**config.mk**
```make
export PLATFORM = ihp-sg13g2
export DESIGN_NAME = round_judge_flat
export DESIGN_NICKNAME = d
export VERILOG_FILES = /design/src/rtl/round_judge_pkg.sv /design/src/rtl/round_judge_if.sv /design/src/rtl/round_judge_key_edge_sync.sv /design/src/rtl/round_judge.sv /design/src/flat_wrapper.sv
export SDC_FILE = /design/constraint.sdc
export NUM_CORES = 1
export LEC_CHECK = 0
export BUFFER_PORTS_ARGS = -buffer_cell sg13g2_buf_2
export CAP_MARGIN = 20
export CORE_UTILIZATION = 54
export CTS_CLUSTER_DIAMETER = 60
export DETAILED_ROUTE_END_ITERATION = 7
export PLACE_DENSITY_LB_ADDON = 0.12
export RECOVER_POWER = 50
export SETUP_SLACK_MARGIN = 0.4
export SLEW_MARGIN = 15
export SYNTH_ARGS = -nofsm -noshare
export SYNTH_HDL_FRONTEND = slang
export SYNTH_SLANG_ARGS = --single-unit
```
**constraint.sdc**
```tcl
create_clock -name clock -period 2.05 [get_ports clock]
set_clock_uncertainty 0.05 [all_clocks]
set_input_delay 0.41 -clock clock [delete_from_list [all_inputs] [get_ports clock]]
set_output_delay 0.41 -clock clock [all_outputs]
set_load 0.005 [all_outputs]
```
**src/rtl/round_judge_pkg.sv**
```systemverilog
// Shared types and constants for the not-not game: key width, colour indices,
// answer mask type and the round judge state encoding.
package not_not_pkg;

    localparam int KEY_W = 4;

    localparam int COL_0 = 0;
    localparam int COL_1 = 1;
    localparam int COL_2 = 2;
    localparam int COL_3 = 3;

    typedef logic [KEY_W-1:0] mask_t;

    typedef enum logic [2:0] {
        IDLE      = 3'd0,
        WAIT_CHAL = 3'd1,
        ARM       = 3'd2,
        PLAY      = 3'd3,
        OVER      = 3'd4
    } state_t;

    function automatic logic is_onehot(mask_t m);
        return (m != '0) && ((m & (m - mask_t'(1))) == '0);
    endfunction

endpackage

```
**src/rtl/round_judge_if.sv**
```systemverilog
// Challenge handshake between the challenge generator (master) and the
// round judge (slave); the generator holds valid/mask until acked.
interface round_judge_if;
    import not_not_pkg::*;

    logic  challenge_valid;
    mask_t answer_mask;
    logic  challenge_ack;

    modport master (
        output challenge_valid,
        output answer_mask,
        input  challenge_ack
    );

    modport slave (
        input  challenge_valid,
        input  answer_mask,
        output challenge_ack
    );

endinterface

```
**src/rtl/round_judge_key_edge_sync.sv**
```systemverilog
// Two-flop synchroniser for asynchronous level inputs plus a rising-edge
// detector on the synchronised level.
module key_edge_sync #(
    parameter int W = 4
) (
    input  logic         clock,
    input  logic         resetn,
    input  logic [W-1:0] din,
    output logic [W-1:0] level,
    output logic [W-1:0] rise
);

    logic [W-1:0] meta;
    logic [W-1:0] sync;
    logic [W-1:0] prev;

    always_ff @(posedge clock or negedge resetn) begin
        if (!resetn) begin
            meta <= '0;
            sync <= '0;
            prev <= '0;
        end else begin
            meta <= din;
            sync <= meta;
            prev <= sync;
        end
    end

    assign level = sync;
    assign rise  = sync & ~prev;

endmodule

```
**src/rtl/round_judge.sv**
```systemverilog
// Player-side answer checker: consumes challenges, times each round,
// judges the player's key press and keeps the score.
module round_judge
    import not_not_pkg::*;
#(
    parameter int TIMEOUT_CYCLES = 100000000,
    parameter int SCORE_W        = 8,
    parameter int TIMER_W        = $clog2(TIMEOUT_CYCLES)
) (
    input  logic               clock,
    input  logic               resetn,
    input  logic               start,
    round_judge_if.slave       chal,
    input  logic [KEY_W-1:0]   key_in,
    output logic               draw_req,
    output logic               round_win,
    output logic               game_over,
    output logic [SCORE_W-1:0] score,
    output logic [TIMER_W-1:0] time_left,
    output logic [2:0]         state_dbg
);

    state_t             state;
    mask_t              mask_q;
    logic [TIMER_W-1:0] timer_q;
    logic [SCORE_W-1:0] score_q;
    logic               ack_q;
    logic               win_q;
    logic               over_q;

    mask_t key_s;
    mask_t press;
    logic  start_lvl_unused;
    logic  start_rise;

    key_edge_sync #(.W(KEY_W)) u_key_sync (
        .clock  (clock),
        .resetn (resetn),
        .din    (key_in),
        .level  (key_s),
        .rise   (press)
    );

    key_edge_sync #(.W(1)) u_start_sync (
        .clock  (clock),
        .resetn (resetn),
        .din    (start),
        .level  (start_lvl_unused),
        .rise   (start_rise)
    );

    // A press only counts in PLAY and beats a coincident timeout.
    logic verdict_valid;
    logic verdict_win;

    always_comb begin
        verdict_valid = 1'b0;
        verdict_win   = 1'b0;
        if (state == PLAY && press != '0) begin
            verdict_valid = 1'b1;
            verdict_win   = is_onehot(press) && ((press & mask_q) != '0);
        end else if ((state == ARM || state == PLAY) && timer_q == '0) begin
            verdict_valid = 1'b1;
            verdict_win   = (mask_q == '0);
        end
    end

    always_ff @(posedge clock or negedge resetn) begin
        if (!resetn) begin
            state   <= IDLE;
            mask_q  <= '0;
            timer_q <= '0;
            score_q <= '0;
            ack_q   <= 1'b0;
            win_q   <= 1'b0;
            over_q  <= 1'b0;
        end else begin
            ack_q <= 1'b0;
            win_q <= 1'b0;
            unique case (state)
                IDLE: begin
                    if (start_rise) begin
                        score_q <= '0;
                        state   <= WAIT_CHAL;
                    end
                end
                WAIT_CHAL: begin
                    if (chal.challenge_valid) begin
                        mask_q  <= chal.answer_mask;
                        timer_q <= TIMER_W'(TIMEOUT_CYCLES - 1);
                        ack_q   <= 1'b1;
                        state   <= ARM;
                    end
                end
                ARM, PLAY: begin
                    if (verdict_valid) begin
                        if (verdict_win) begin
                            if (score_q != '1) begin
                                score_q <= score_q + SCORE_W'(1);
                            end
                            win_q   <= 1'b1;
                            timer_q <= '0;
                            state   <= WAIT_CHAL;
                        end else begin
                            over_q <= 1'b1;
                            state  <= OVER;
                        end
                    end else begin
                        timer_q <= timer_q - TIMER_W'(1);
                        if (state == ARM && key_s == '0) begin
                            state <= PLAY;
                        end
                    end
                end
                OVER: begin
                    if (start_rise) begin
                        score_q <= '0;
                        over_q  <= 1'b0;
                        timer_q <= '0;
                        state   <= WAIT_CHAL;
                    end
                end
                default: state <= IDLE;
            endcase
        end
    end

    assign chal.challenge_ack = ack_q;
    assign draw_req           = ack_q;
    assign round_win          = win_q;
    assign game_over          = over_q;
    assign score              = score_q;
    assign time_left          = timer_q;
    assign state_dbg          = state;

endmodule

```
**src/flat_wrapper.sv**
```systemverilog
// flat-port wrapper written by rule: the top's interface ports become plain ports
module round_judge_flat import not_not_pkg::*;
#(
    parameter int TIMEOUT_CYCLES = 100000000,
    parameter int SCORE_W        = 8,
    parameter int TIMER_W        = $clog2(TIMEOUT_CYCLES)
)
  (clock, resetn, start, key_in, draw_req, round_win, game_over, score, time_left, state_dbg, chal_challenge_valid, chal_answer_mask, chal_challenge_ack);
  round_judge_if chal_i ();
  input  logic clock;
  input  logic resetn;
  input  logic start;
  input  logic [KEY_W-1:0] key_in;
  output logic draw_req;
  output logic round_win;
  output logic game_over;
  output logic [SCORE_W-1:0] score;
  output logic [TIMER_W-1:0] time_left;
  output logic [2:0] state_dbg;
  input wire logic [$bits(chal_i.challenge_valid)-1:0] chal_challenge_valid;
  input wire logic [$bits(chal_i.answer_mask)-1:0] chal_answer_mask;
  output wire logic [$bits(chal_i.challenge_ack)-1:0] chal_challenge_ack;
  assign chal_i.challenge_valid = chal_challenge_valid;
  assign chal_i.answer_mask = chal_answer_mask;
  assign chal_challenge_ack = chal_i.challenge_ack;
  round_judge #(.TIMEOUT_CYCLES(TIMEOUT_CYCLES), .SCORE_W(SCORE_W), .TIMER_W(TIMER_W)) u_core (.clock(clock), .resetn(resetn), .start(start), .chal(chal_i), .key_in(key_in), .draw_req(draw_req), .round_win(round_win), .game_over(game_over), .score(score), .time_left(time_left), .state_dbg(state_dbg));
endmodule
```
======== Yosys cells after proc, flatten, opt, wreduce, memory -nomap -nowiden ========
Index checks and enable logic that the tools add are counted.
cells by class
  add/subtract/negate cells ............... 3
  multiply operators ...................... 0
  div/mod/pow operators ................... 0
  $lt $le $gt $ge ......................... 0
  equal/unequal tests ..................... 14
  shifts and indexed selects .............. 0
  multiplexer cells ....................... 29
  bitwise operators ....................... 6
  reductions and logical operators ........ 23
operators with widths
  cell                                                                    count
  27-bit 2-to-1 mux                                                       4
  27-bit case mux with 3 select lines                                     1
  8-bit 2-to-1 mux                                                        4
  27-bit zero test                                                        1
  27-bit by 1-bit subtractor with 27-bit output (second input constant)   1
  8-bit case mux with 2 select lines                                      1
  3-bit 2-to-1 mux                                                        5
  4-bit AND                                                               3
  4-bit zero test                                                         3
  1-bit 2-to-1 mux                                                        12
  2-bit by 1-bit != test with 1-bit output (second input constant)        5
  3-bit case mux with 3 select lines                                      1
  8-bit by 1-bit adder with 8-bit output (second input constant)          1
  8-bit != test (second input constant)                                   1
  4-bit AND reduction                                                     2
  4-bit nonzero test                                                      2
  3-bit by 2-bit equality test with 1-bit output (second input constant)  2
  1-bit logical AND                                                       5
  5-bit AND reduction                                                     1
  2-bit != test (second input constant)                                   2
  4-bit inverter                                                          1
  2-bit nonzero test                                                      2
  2-bit OR reduction                                                      2
  4-bit by 1-bit subtractor with 4-bit output (second input constant)     1
  12 further kinds                                                        12
storage, ports and cells
  flip-flop bits (word level) ............. 60
  latch bits .............................. 0
  RAM bits ................................ 0
  bits in read-only memories .............. 0
  bits of input ports ..................... 12
  output and inout bits ................... 42
  word-level logic and storage cells ...... 88
  memories kept ........................... 0

======== Longest topological paths before layout ========
Gate-level depths: netlist of run 1.
  word-level depth ........................ 11
  gate-level depth with buffers ........... 9
  mapped depth without buffers ............ 6

======== By module ========
Synthesis of run 1 repeated with hierarchy kept, for this count alone.
second synthesis, totals
  cell total of the unflattened synthesis .. 326
  area, all modules ....................... 5515.5 µm²
by module, submodules not included
  module                                times used  cells an instance  area each (µm²)  sequential area each (µm²)
  round_judge                           1           306                4717.1           2204.5
  key_edge_sync at u_core.u_key_sync    1           16                 638.7            587.9
  key_edge_sync at u_core.u_start_sync  1           4                  159.7            147.0

======== Worst setup path after synthesis of run 1 ========
OpenSTA, ideal clock, no wires.
  kind .................................... register -> register
  from .................................... register u_core.timer_q[7], in the netlist u_core.time_left[7]
  to ...................................... register u_core.timer_q[11], in the netlist u_core.time_left[11]
  library setup time ...................... 0.118 ns
  arrival ................................. 1.437 ns
  data required time ...................... 1.882 ns
  setup slack ............................. 0.445 ns
  stages on the path, launching flop included .. 8
  buffers on the path ..................... 1
  clock period less this slack ............ 1.605 ns
  cells stage by stage .................... dfrbpq_1 -> nor4_2 -> and4_1 -> buf_8 -> and4_2 -> mux2_2 -> o21ai_1 -> a21o_1
on the way
  word-level cells in the longest chain between the ends .. 6
RTL lines
  what                                                                                   RTL line            text
  start: declaration                                                                     round_judge.sv:25   logic [TIMER_W-1:0] timer_q;
  start signal: assignment                                                               round_judge.sv:90   timer_q <= TIMER_W'(TIMEOUT_CYCLES - 1);
  start signal: assignment                                                               round_judge.sv:109  timer_q <= timer_q - TIMER_W'(1);
  branches (longest 6 deep; another with 27-bit by 1-bit subtractor with 27-bit output)  -
Several ways; the timed one is not identified.
A chain may end at the register's enable or synchronous reset.

======== Final worst setup path of run 1 ========
  from .................................... register u_core.timer_q[15], in the netlist u_core.time_left[15]
  to ...................................... register u_core.timer_q[20], in the netlist u_core.time_left[20]
Same word-level chain as after synthesis.

==> summary.md, run 1 <==
| Metric | Value |
|---|---|
| Final Cell Area | `7080 sq um` |
| Top cell type's share of synthesized area | `49.8%` |
| ANT cells | `0` |
| Final #Nets | `478` |
| CTS root buffer | `buf_4` |
| VDD IR max | `0.00807 V` |
| CTS tree | `done` |
| Crit path DAT | `1770 ps` |
| Worst slew pin tran | `464 ps` |
| Routed Antenna Nets | `0` |
| Fillers | `548` |
| GPL Wtd Cong | `0.483` |
| Port bufs | `53` |
| Failing checks | `fanout limit` |
| Overflow after GRT | `0` |
| Inst Count DP | `424` |
| RSZ-0062 raised after global routing | `yes` |
| CP Max Fanout | `8` |
| Power Density | `666 nW/um^2` |
| Area Overhead vs Synth | `19.8%` |
| Most common cell in the netlist | `dfrbpq_1` |
| Proportion of synthesized area in mux cells | `2.52%` |
| Number of max-cap violations | `0` |
| Synth unique cells | `34` |
| Die W | `140 um` |
| Warnings from Yosys | `1` |
| Clk Latency, worst-skew pair | `340 ps` |
| Most frequent cells after synthesis | `60 x dfrbpq_1, 44 x o21ai_1, 27 x a21oi_1` |
| Pre-CTS WS | `261 ps` |
| Compound-Gate Fraction of Synth Area | `18.9%` |
| Max-fanout violation count | `1` |
| Seq cells post-synth | `60` |
| Total CTS buffers | `17` |
| Fmax | `626 MHz` |
| Routed WL | `12,200 um` |
| Core footprint | `10,600 sq um` |
| Hold/Removal Path Class | `primary input to flop` |
| Register area share after synthesis | `49.8%` |
| Power, Total | `4.71 mW` |
| HPWL Detailed | `8950 um` |
| Worst-path cell chain | `or4_1 -> nor4_2 -> and4_2 -> mux2_2 -> buf_4 -> a221oi_1 -> o21ai_1` |
| Setup Viol. Count Final | `0` |
| Critical path class | `flop to flop` |
| 1st-pass router iterations | `5` |
| Status | `finished, violations left` |
| Largest area contributor in the netlist | `dfrbpq_1` |
| H-tree levels | `4` |
| Lkg Pwr | `263 nW` |
| Pin count of the biggest net entering global routing | `17` |
| Slowest CP cell | `and4_2` |
| Syn_area_per_cell | `16.6 sq um` |
| Xor-xnor portion of the synthesized cell area | `0%` |
| Final Max Tran Viols | `0` |
| Standard-cell rows | `27` |
| Largest family of logic cells by synthesized area | `simple AND/OR/NAND/NOR gates` |
| Final Worst Setup Slack | `452 ps` |
| Initial antenna violation count | `0` |
| Vias in the first global route | `3,000` |
| Post-DP Area | `6420 sq um` |
| Clock sinks | `60` |
| Drt wl/cell | `26.1 um` |
| Net Count, Synth | `368` |
| Post-Syn Area | `5910 sq um` |
| First-pass GRT wire length | `19,400 um` |
| Worst Setup End Kind | `flop` |
| Tmin final | `1600 ps` |
| Via count | `3,093` |
| Most used DFF post-synth | `dfrbpq_1` |
| Starting Density | `55.6%` |
| Clock buffer depth | `2` |
| Tap cells | `0` |
| Hold Slack | `109 ps` |
| CP Buf/Inv Count | `1` |
| GRT Resource Usage Total | `8.89%` |
| Top post-synthesis cells by area | `dfrbpq_1 50%, o21ai_1 6.8%, a21oi_1 4.1%` |
| Critical Path Start Type | `flop` |
| Total negative slack | `0 ps` |
| Iter 0 DRT Violations | `213` |
| Hold Violations, Final | `0` |
| Die footprint | `19,500 sq um` |
| Cell count after synthesis | `356` |
| Layout cell share with drive strength beyond 1 | `21.6%` |
| Data required, critical path | `2220 ps` |
| Clock Pin Slew Worst Setup and Hold Paths | `30 ps` |
| CP peak stage delay | `250 ps` |
| Final Core Density | `66.6%` |
| # DRC | `0` |
| Reg2Reg Setup Slack | `450 ps` |
| Tcrit/Tclk final | `78.0%` |
| Vias per inst | `6.61` |
| IO Count | `54` |
| Cell family with most CP delay | `simple AND/OR/NAND/NOR gates` |
| Slew headroom | `81.5%` |
| Simple-Gate Fraction of Synth Area | `23.7%` |
| Post-Layout Cell Count | `468` |
| Die H | `140 um` |
## cell usage in the layout, fill, tap and decap left out, drive strengths merged
cell / n
buf: 124
nor2b: 6
and3: 3
a21o: 17
nand3b: 10
nand3: 18
or3: 1
nor2: 16
or2: 8
nand2: 25
and4: 5
dfrbpq: 60
a221oi: 11
or4: 2
mux2: 8
nand2b: 12
o21ai: 44
nor3: 15
inv: 24
nor4: 8
nand4: 4
a22oi: 6
and2: 12
a21oi: 29
## cells by family (layout without fill, tap and decap cells)
| kind of cell | Yosys count | after routing |
|---|---|---|
| AO/OA/AOI/OAI | 107 | 107 |
| buffers and inverters | 36 | 148 |
| AND/OR/NAND/NOR | 145 | 145 |
| flip-flops | 60 | 60 |
| multiplexers | 8 | 8 |
## layer usage
layer	track usage [%]	vias up	share of wire, %	wire length, um
Metal1	-	1564	-	-
Metal2	24.1	1393	53	6530
Metal3	12.6	132	41	5010
Metal4	0.359	4	5.4	657
Metal5	0	-	0.24	29
## what timing repair did
item / CTS / global route
pin swaps: 6 / 17
gates resized for setup: 4 / 18
setup endpoints to repair: 21 / 31
hold buffers: 0 / 0
setup buffers: 5 / 18
## layout make-up
class / count / area [sq um] / share of cell area [%]
multi-input combinational: 260 / 2700 / 38.2
sequential: 60 / 2950 / 41.7
timing repair buffer: 107 / 902 / 12.7
clock inverter: 4 / 21.8 / 0.308
clock buffer: 17 / 392 / 5.54
inverter: 20 / 109 / 1.54
## worst register-to-register path: cells and delay by family (launching register included)
kind | cells | stage delay (ps)
mux | 1 | 220
compound gates | 2 | 280
simple gates | 3 | 630
flops | 1 | 190
buf+inv | 1 | 110
## final timing paths
check | from | to | cells past startpoint
max reg2reg | u_core.time_left[15] | u_core.time_left[20] | 7
max in group asynchronous | resetn | u_core.time_left[18] | 3
min | key_in[1] | u_core.u_key_sync.meta[1] | 1
min in group asynchronous | resetn | u_core.score[5] | 1
min reg2reg | u_core.u_key_sync.meta[1] | u_core.u_key_sync.level[1] | 0
max | u_core.time_left[15] | u_core.time_left[20] | 7
## sequential cells by signal, indices dropped and copies added (netlist names)
| signal | cells |
|---|---|
| u_core.time_left | 27 |
| u_core.score | 8 |
| u_core.mask_q | 4 |
| u_core.u_key_sync.level | 4 |
| u_core.u_key_sync.meta | 4 |
| u_core.u_key_sync.prev | 4 |
| u_core.state_dbg | 3 |
| u_core.chal.challenge_ack | 1 |
| u_core.game_over | 1 |
| u_core.round_win | 1 |
| u_core.u_start_sync.level | 1 |
| u_core.u_start_sync.meta | 1 |
| u_core.u_start_sync.prev | 1 |
## report_power, final
group          internal (mW)  switching, mW
Sequential              2.03          0.214
Clock                  0.593          0.336
Combinational          0.654          0.880
Total                   3.28           1.43
(Power assumes the default switching activity.)
==> run 2, diff against run 1 <==
Settings changed: CORE_UTILIZATION 54 to 52.
Clock period 2.05 ns to 1.4 ns, I/O delays scaled along.
==> run 2 against run 1 <==
The run ends with fanout limit, setup timing unresolved. Global-route usage grew 0.33 points. Sequential power is 44% higher. Hold slack worse by 25 ps. Die area up 2.9%. Routed wire length up 15%. Register-to-register slack lost 690 ps. Via count increased by 13%. Critical path type unchanged. Highest routed layer is now Metal4.
==> summary.md, run 2 (synthesis gave the netlist of run 1 again) <==
| Metric | Value |
|---|---|
| Status | `finished, violations left` |
| Failing checks | `fanout limit, setup timing` |
| Max-fanout violation count | `1` |
| GRT Resource Usage Total | `9.22%` |
| Clock sinks | `60` |
| CP Max Fanout | `5` |
| Leading cell types in the layout, fill and taps excluded | `77 x buf_1, 65 x buf_2, 55 x buf_8` |
| Vias in the first global route | `3,401` |
| Hold/Removal Path Class | `primary input to flop` |
| Clk Latency, worst-skew pair | `330 ps` |
| Data required, critical path | `1560 ps` |
| Fmax | `609 MHz` |
| Final Max Tran Viols | `0` |
| Via count | `3,498` |
| Area Overhead vs Synth | `44.9%` |
| Multi-input logic area | `2710 sq um` |
| Most common cell after layout, fill and taps aside | `buf_1` |
| Final Worst Setup Slack | `-242 ps` |
| Setup Viol. Count Final | `40` |
| Final Cell Area | `8560 sq um` |
| Final #Nets | `567` |
| IO Count | `54` |
| Number of max-cap violations | `0` |
| Starting Density | `54.6%` |
| CTS root buffer | `buf_4` |
| Post-Layout Cell Count | `557` |
| Overflow after GRT | `0` |
| Lkg Pwr | `222 nW` |
| Drt wl/cell | `25.2 um` |
| Worst slew pin tran | `269 ps` |
| Routed WL | `14,000 um` |
| Slew headroom | `89.3%` |
| Initial antenna violation count | `0` |
| Worst Setup End Kind | `flop` |
| ANT cells | `0` |
| Pin count of the biggest net entering global routing | `17` |
| Register area | `2990 sq um` |
| Critical Path Start Type | `flop` |
| Port bufs | `53` |
| Clock Pin Slew Worst Setup and Hold Paths | `30 ps` |
| Fillers | `438` |
| Routed Antenna Nets | `0` |
| Crit path DAT | `1800 ps` |
| Die W | `142 um` |
| Hold Violations, Final | `0` |
| Power Density | `932 nW/um^2` |
| Inst Count DP | `500` |
| Standard-cell rows | `27` |
| First-pass GRT wire length | `20,900 um` |
| CTS tree | `done` |
| Power, Total | `7.98 mW` |
| GPL Wtd Cong | `0.486` |
| 1st-pass router iterations | `4` |
| Clock buffer depth | `2` |
| Core footprint | `10,800 sq um` |
| Layout cell share with drive strength beyond 1 | `33.0%` |
| HPWL Detailed | `9750 um` |
| Critical path class | `flop to flop` |
| Total negative slack | `-7680 ps` |
| Total CTS buffers | `17` |
| Tcrit/Tclk final | `117%` |
| Post-DP Area | `7120 sq um` |
| Tmin final | `1640 ps` |
| # DRC | `0` |
| Die footprint | `20,000 sq um` |
| VDD IR max | `0.0107 V` |
| Vias per inst | `6.28` |
| Tap cells | `0` |
| H-tree levels | `4` |
| Iter 0 DRT Violations | `289` |
| Die H | `142 um` |
| RSZ-0062 raised after global routing | `yes` |
| Largest register FFs | `27` |
-- run 2: repair_timing --
item | 4_1_cts | 5_1_grt
pin swaps | 14 | 7
gates cloned | 0 | 0
hold buffers | 5 | 0
gates resized for setup | 58 | 60
hold endpoints to repair | 5 | 0
setup buffers | 13 | 18
endpoints found under the setup margin | 78 | 83
-- run 2: worst paths after layout --
kind | from | end | slack, ps | cells after the start
worst min register to register | u_core.u_key_sync.meta[1] | u_core.u_key_sync.level[1] | 150 | 0
worst max register to register | u_core.time_left[7] | u_core.time_left[12] | -240 | 7
worst max-delay path | u_core.time_left[7] | u_core.time_left[12] | -240 | 7
min in group asynchronous | resetn | u_core.time_left[10] | 240 | 1
max in group asynchronous | resetn | u_core.state_dbg[0] | 530 | 3
worst min-delay path | chal_answer_mask[1] | u_core.mask_q[1] | 80 | 2
-- run 2: area by class of cell --
cell class / instances / area share, %
flip-flops and latches: 60 / 35.0
inverters: 20 / 1.34
multi-input cells: 260 / 31.7
clock inverters: 4 / 0.254
repair buffers: 196 / 27.2
clock buffers: 17 / 4.58
-- run 2: critical path: stages (launching register included) --
cell and delay, ps:
dfrbpq_2 200, nor4_2 230, and4_1 230, and4_2 230, mux2_2 200, o21ai_1 110
buf_2 150, a21o_1 130
-- run 2: power by group --
| group | internal [mW] | switching, mW |
|---|---|---|
| logic | 1.77 | 1.59 |
| clock network | 0.868 | 0.505 |
| registers | 3.02 | 0.232 |
-- run 2: per-stage QoR --
stage | worst slack (ps) | hold slack, ps | utilization, %
2_1_floorplan | -162 | 134 | -
3_3_place_gp | -123 | 135 | 65.8
3_5_place_dp | -182 | 138 | 65.8
4_1_cts | -137 | 68.9 | 73.8
5_1_grt | -338 | 49.2 | 79.1
6_report | -242 | 84.5 | 79.1
-- run 2: per-layer routing --
metal,vias to the layer above,GRT usage [%],wire length [um]
Metal1,1735,-,-
Metal2,1602,24.0,7500
Metal3,161,13.9,5660
Metal4,0,0.116,878
Metal5,-,0,0
==> run 3, diff against run 2 <==
Settings changed: CORE_UTILIZATION 52 to 54.
Clock period 1.4 ns to 1.78 ns, I/O delays scaled along.
==> run 3 against run 2 <==
The flow finishes with violations (fanout limit). First-iteration DRC count rose by 6.2%. Total power fell by 30%. Critical path depth rose by 2. Largest power group is now registers. Via count fell by 5.9%. Utilization fell by 9.2 points. Highest routed layer is now Metal5. Fmax fell by 2.9%. Setup slack improved by 330 ps. Flip-flop and latch count did not move. Combinational power fell by 43%. Clock-buffer cell count rose by 11.
==> summary.md, run 3 (synthesis gave the netlist of run 1 again) <==
| Metric | Value |
|---|---|
| VDD IR max | `0.0162 V` |
| Hold Violations, Final | `0` |
| Power Density | `756 nW/um^2` |
| Via count | `3,292` |
| Worst-path cell chain | `nor4_2 -> buf_1 -> and4_1 -> and4_2 -> mux2_2 -> buf_2 -> a21oi_2 -> buf_2 -> o21ai_1` |
| Slowest CP cell | `and4_2` |
| Cell family with most CP delay | `simple AND/OR/NAND/NOR gates` |
| ANT cells | `0` |
| Drt wl/cell | `25.1 um` |
| Initial antenna violation count | `0` |
| Fillers | `545` |
| Crit-path most repeated cell | `buf_2` |
| H-tree levels | `4` |
| Die W | `140 um` |
| Area Overhead vs Synth | `25.6%` |
| Critical path class | `flop to flop` |
| Critical Path Start Type | `flop` |
| Status | `finished, violations left` |
| Largest register FFs | `27` |
| Die H | `140 um` |
| First-pass GRT wire length | `20,700 um` |
| 1st-pass router iterations | `7` |
| Failing checks | `fanout limit` |
| Worst Setup End Kind | `flop` |
| GRT Resource Usage Total | `9.39%` |
| Most common cell after layout, fill and taps aside | `buf_1` |
| Layout cell share with drive strength beyond 1 | `23.1%` |
| # DRC | `0` |
| Total CTS buffers | `17` |
| CTS root buffer | `buf_4` |
| Clk Latency, worst-skew pair | `340 ps` |
| Overflow after GRT | `0` |
| Total negative slack | `0 ps` |
| CP Buf/Inv Count | `3` |
| Crit path DAT | `1850 ps` |
| Vias in the first global route | `3,208` |
| CTS tree | `done` |
| CP Max Fanout | `5` |
| Iter 0 DRT Violations | `307` |
| Slew headroom | `84.7%` |
| Worst slew pin tran | `384 ps` |
| Pre-CTS WS | `69.8 ps` |
| Hold Crit Start | `key_in[2]` |
| Clock buffer depth | `2` |
| Tap cells | `0` |
| Tcrit/Tclk final | `95.0%` |
| CP startpoint | `u_core.time_left[11]` |
| Pin count of the biggest net entering global routing | `17` |
| Data required, critical path | `1940 ps` |
| Leading cell types in the layout, fill and taps excluded | `78 x buf_1, 64 x buf_2, 54 x dfrbpq_1` |
| GPL Wtd Cong | `0.485` |
| CP peak stage delay | `230 ps` |
| Clock sinks | `60` |
| Die footprint | `19,500 sq um` |
| HPWL Detailed | `9050 um` |
| Number of max-cap violations | `0` |
| Final #Nets | `506` |
| Standard-cell rows | `27` |
| Starting Density | `55.6%` |
| Final Worst Setup Slack | `88.9 ps` |
| Hold/Removal Path Class | `primary input to flop` |
| Final Max Tran Viols | `0` |
| Multi-input logic area | `2730 sq um` |
| Setup Viol. Count Final | `0` |
| Post-cts hold buffer count | `0` |
| Clock Pin Slew Worst Setup and Hold Paths | `30 ps` |
| Routed Antenna Nets | `0` |
| Fmax | `591 MHz` |
| IO Count | `54` |
| Routed WL | `12,700 um` |
| Tmin final | `1690 ps` |
| Vias per inst | `6.49` |
| Hold Slack | `56.9 ps` |
| Max-fanout violation count | `1` |
| Core footprint | `10,600 sq um` |
| R2R Path Start | `u_core.time_left[11]` |
| Lkg Pwr | `239 nW` |
| Register area | `2950 sq um` |
| RSZ-0062 raised after global routing | `yes` |
| Final Core Density | `69.8%` |
| Port bufs | `53` |
[run 3: cell types whose count changed in the layout (fill, tap and decap cells not counted), moves of 5 or more]
| cell | before | now |
|---|---|---|
| dfrbpq_1 | 30 | 54 |
| dfrbpq_2 | 30 | 6 |
| buf_4 | 10 | 3 |
| dlygate4sd3_1 | 5 | 0 |
| buf_8 | 55 | 18 |
[run 3: final cells by class]
class / instances / area share, %
Sequential cell: 60 / 39.7
Multi-Input combinational cell: 260 / 36.7
Timing Repair Buffer: 135 / 15.4
Clock buffer: 28 / 6.36
Inverter: 20 / 1.49
Clock inverter: 4 / 0.293
[run 3: worst paths after layout]
check,end,slack (ps),cells after the start
worst max-delay path,u_core.time_left[9],90,9
min in group asynchronous,u_core.score[0],250,1
max in group asynchronous,u_core.time_left[20],870,3
worst max register to register,u_core.time_left[9],90,9
worst min-delay path,u_core.u_key_sync.meta[2],60,1
worst min register to register,u_core.u_start_sync.level,140,0
[run 3: worst register-to-register path, stage by stage, from the launching register on]
cell and delay [ps]:
dfrbpq_2 200, nor4_2 160, buf_1 110, and4_1 210
and4_2 230, mux2_2 230, buf_2 100, a21oi_2 100
buf_2 130, o21ai_1 60
[run 3: report_power, final]
part | switching, mW | internal [mW]
Clock | 0.415 | 0.753
Sequential | 0.198 | 2.34
Combinational | 1.09 | 0.825
[run 3: repair_timing]
| item | 4_1_cts | 5_1_grt |
|---|---|---|
| endpoints found under the hold margin | 0 | 0 |
| resized for setup | 16 | 13 |
| setup endpoints to repair | 38 | 40 |
| pin swaps | 21 | 11 |
| setup buffers | 29 | 8 |
[run 3: metal layers]
layer	wire length (um)	vias up	share of wire [%]	GRT usage [%]
Metal1	-	1620	-	-
Metal2	6750	1499	53	25.4
Metal3	5120	167	40	13.4
Metal4	823	6	6.5	0.359
Metal5	44	-	0.35	0
[run 3: stage by stage]
step | cell area, sq um | total power, mW | instances
3_5_place_dp | 6560 | 4.28 | 438
5_1_grt | 7420 | 5.94 | 507
6_report | 7420 | 5.61 | 507
3_3_place_gp | 6560 | 4.27 | 438
2_1_floorplan | 5940 | 3.59 | 356
4_1_cts | 7320 | 5.58 | 499
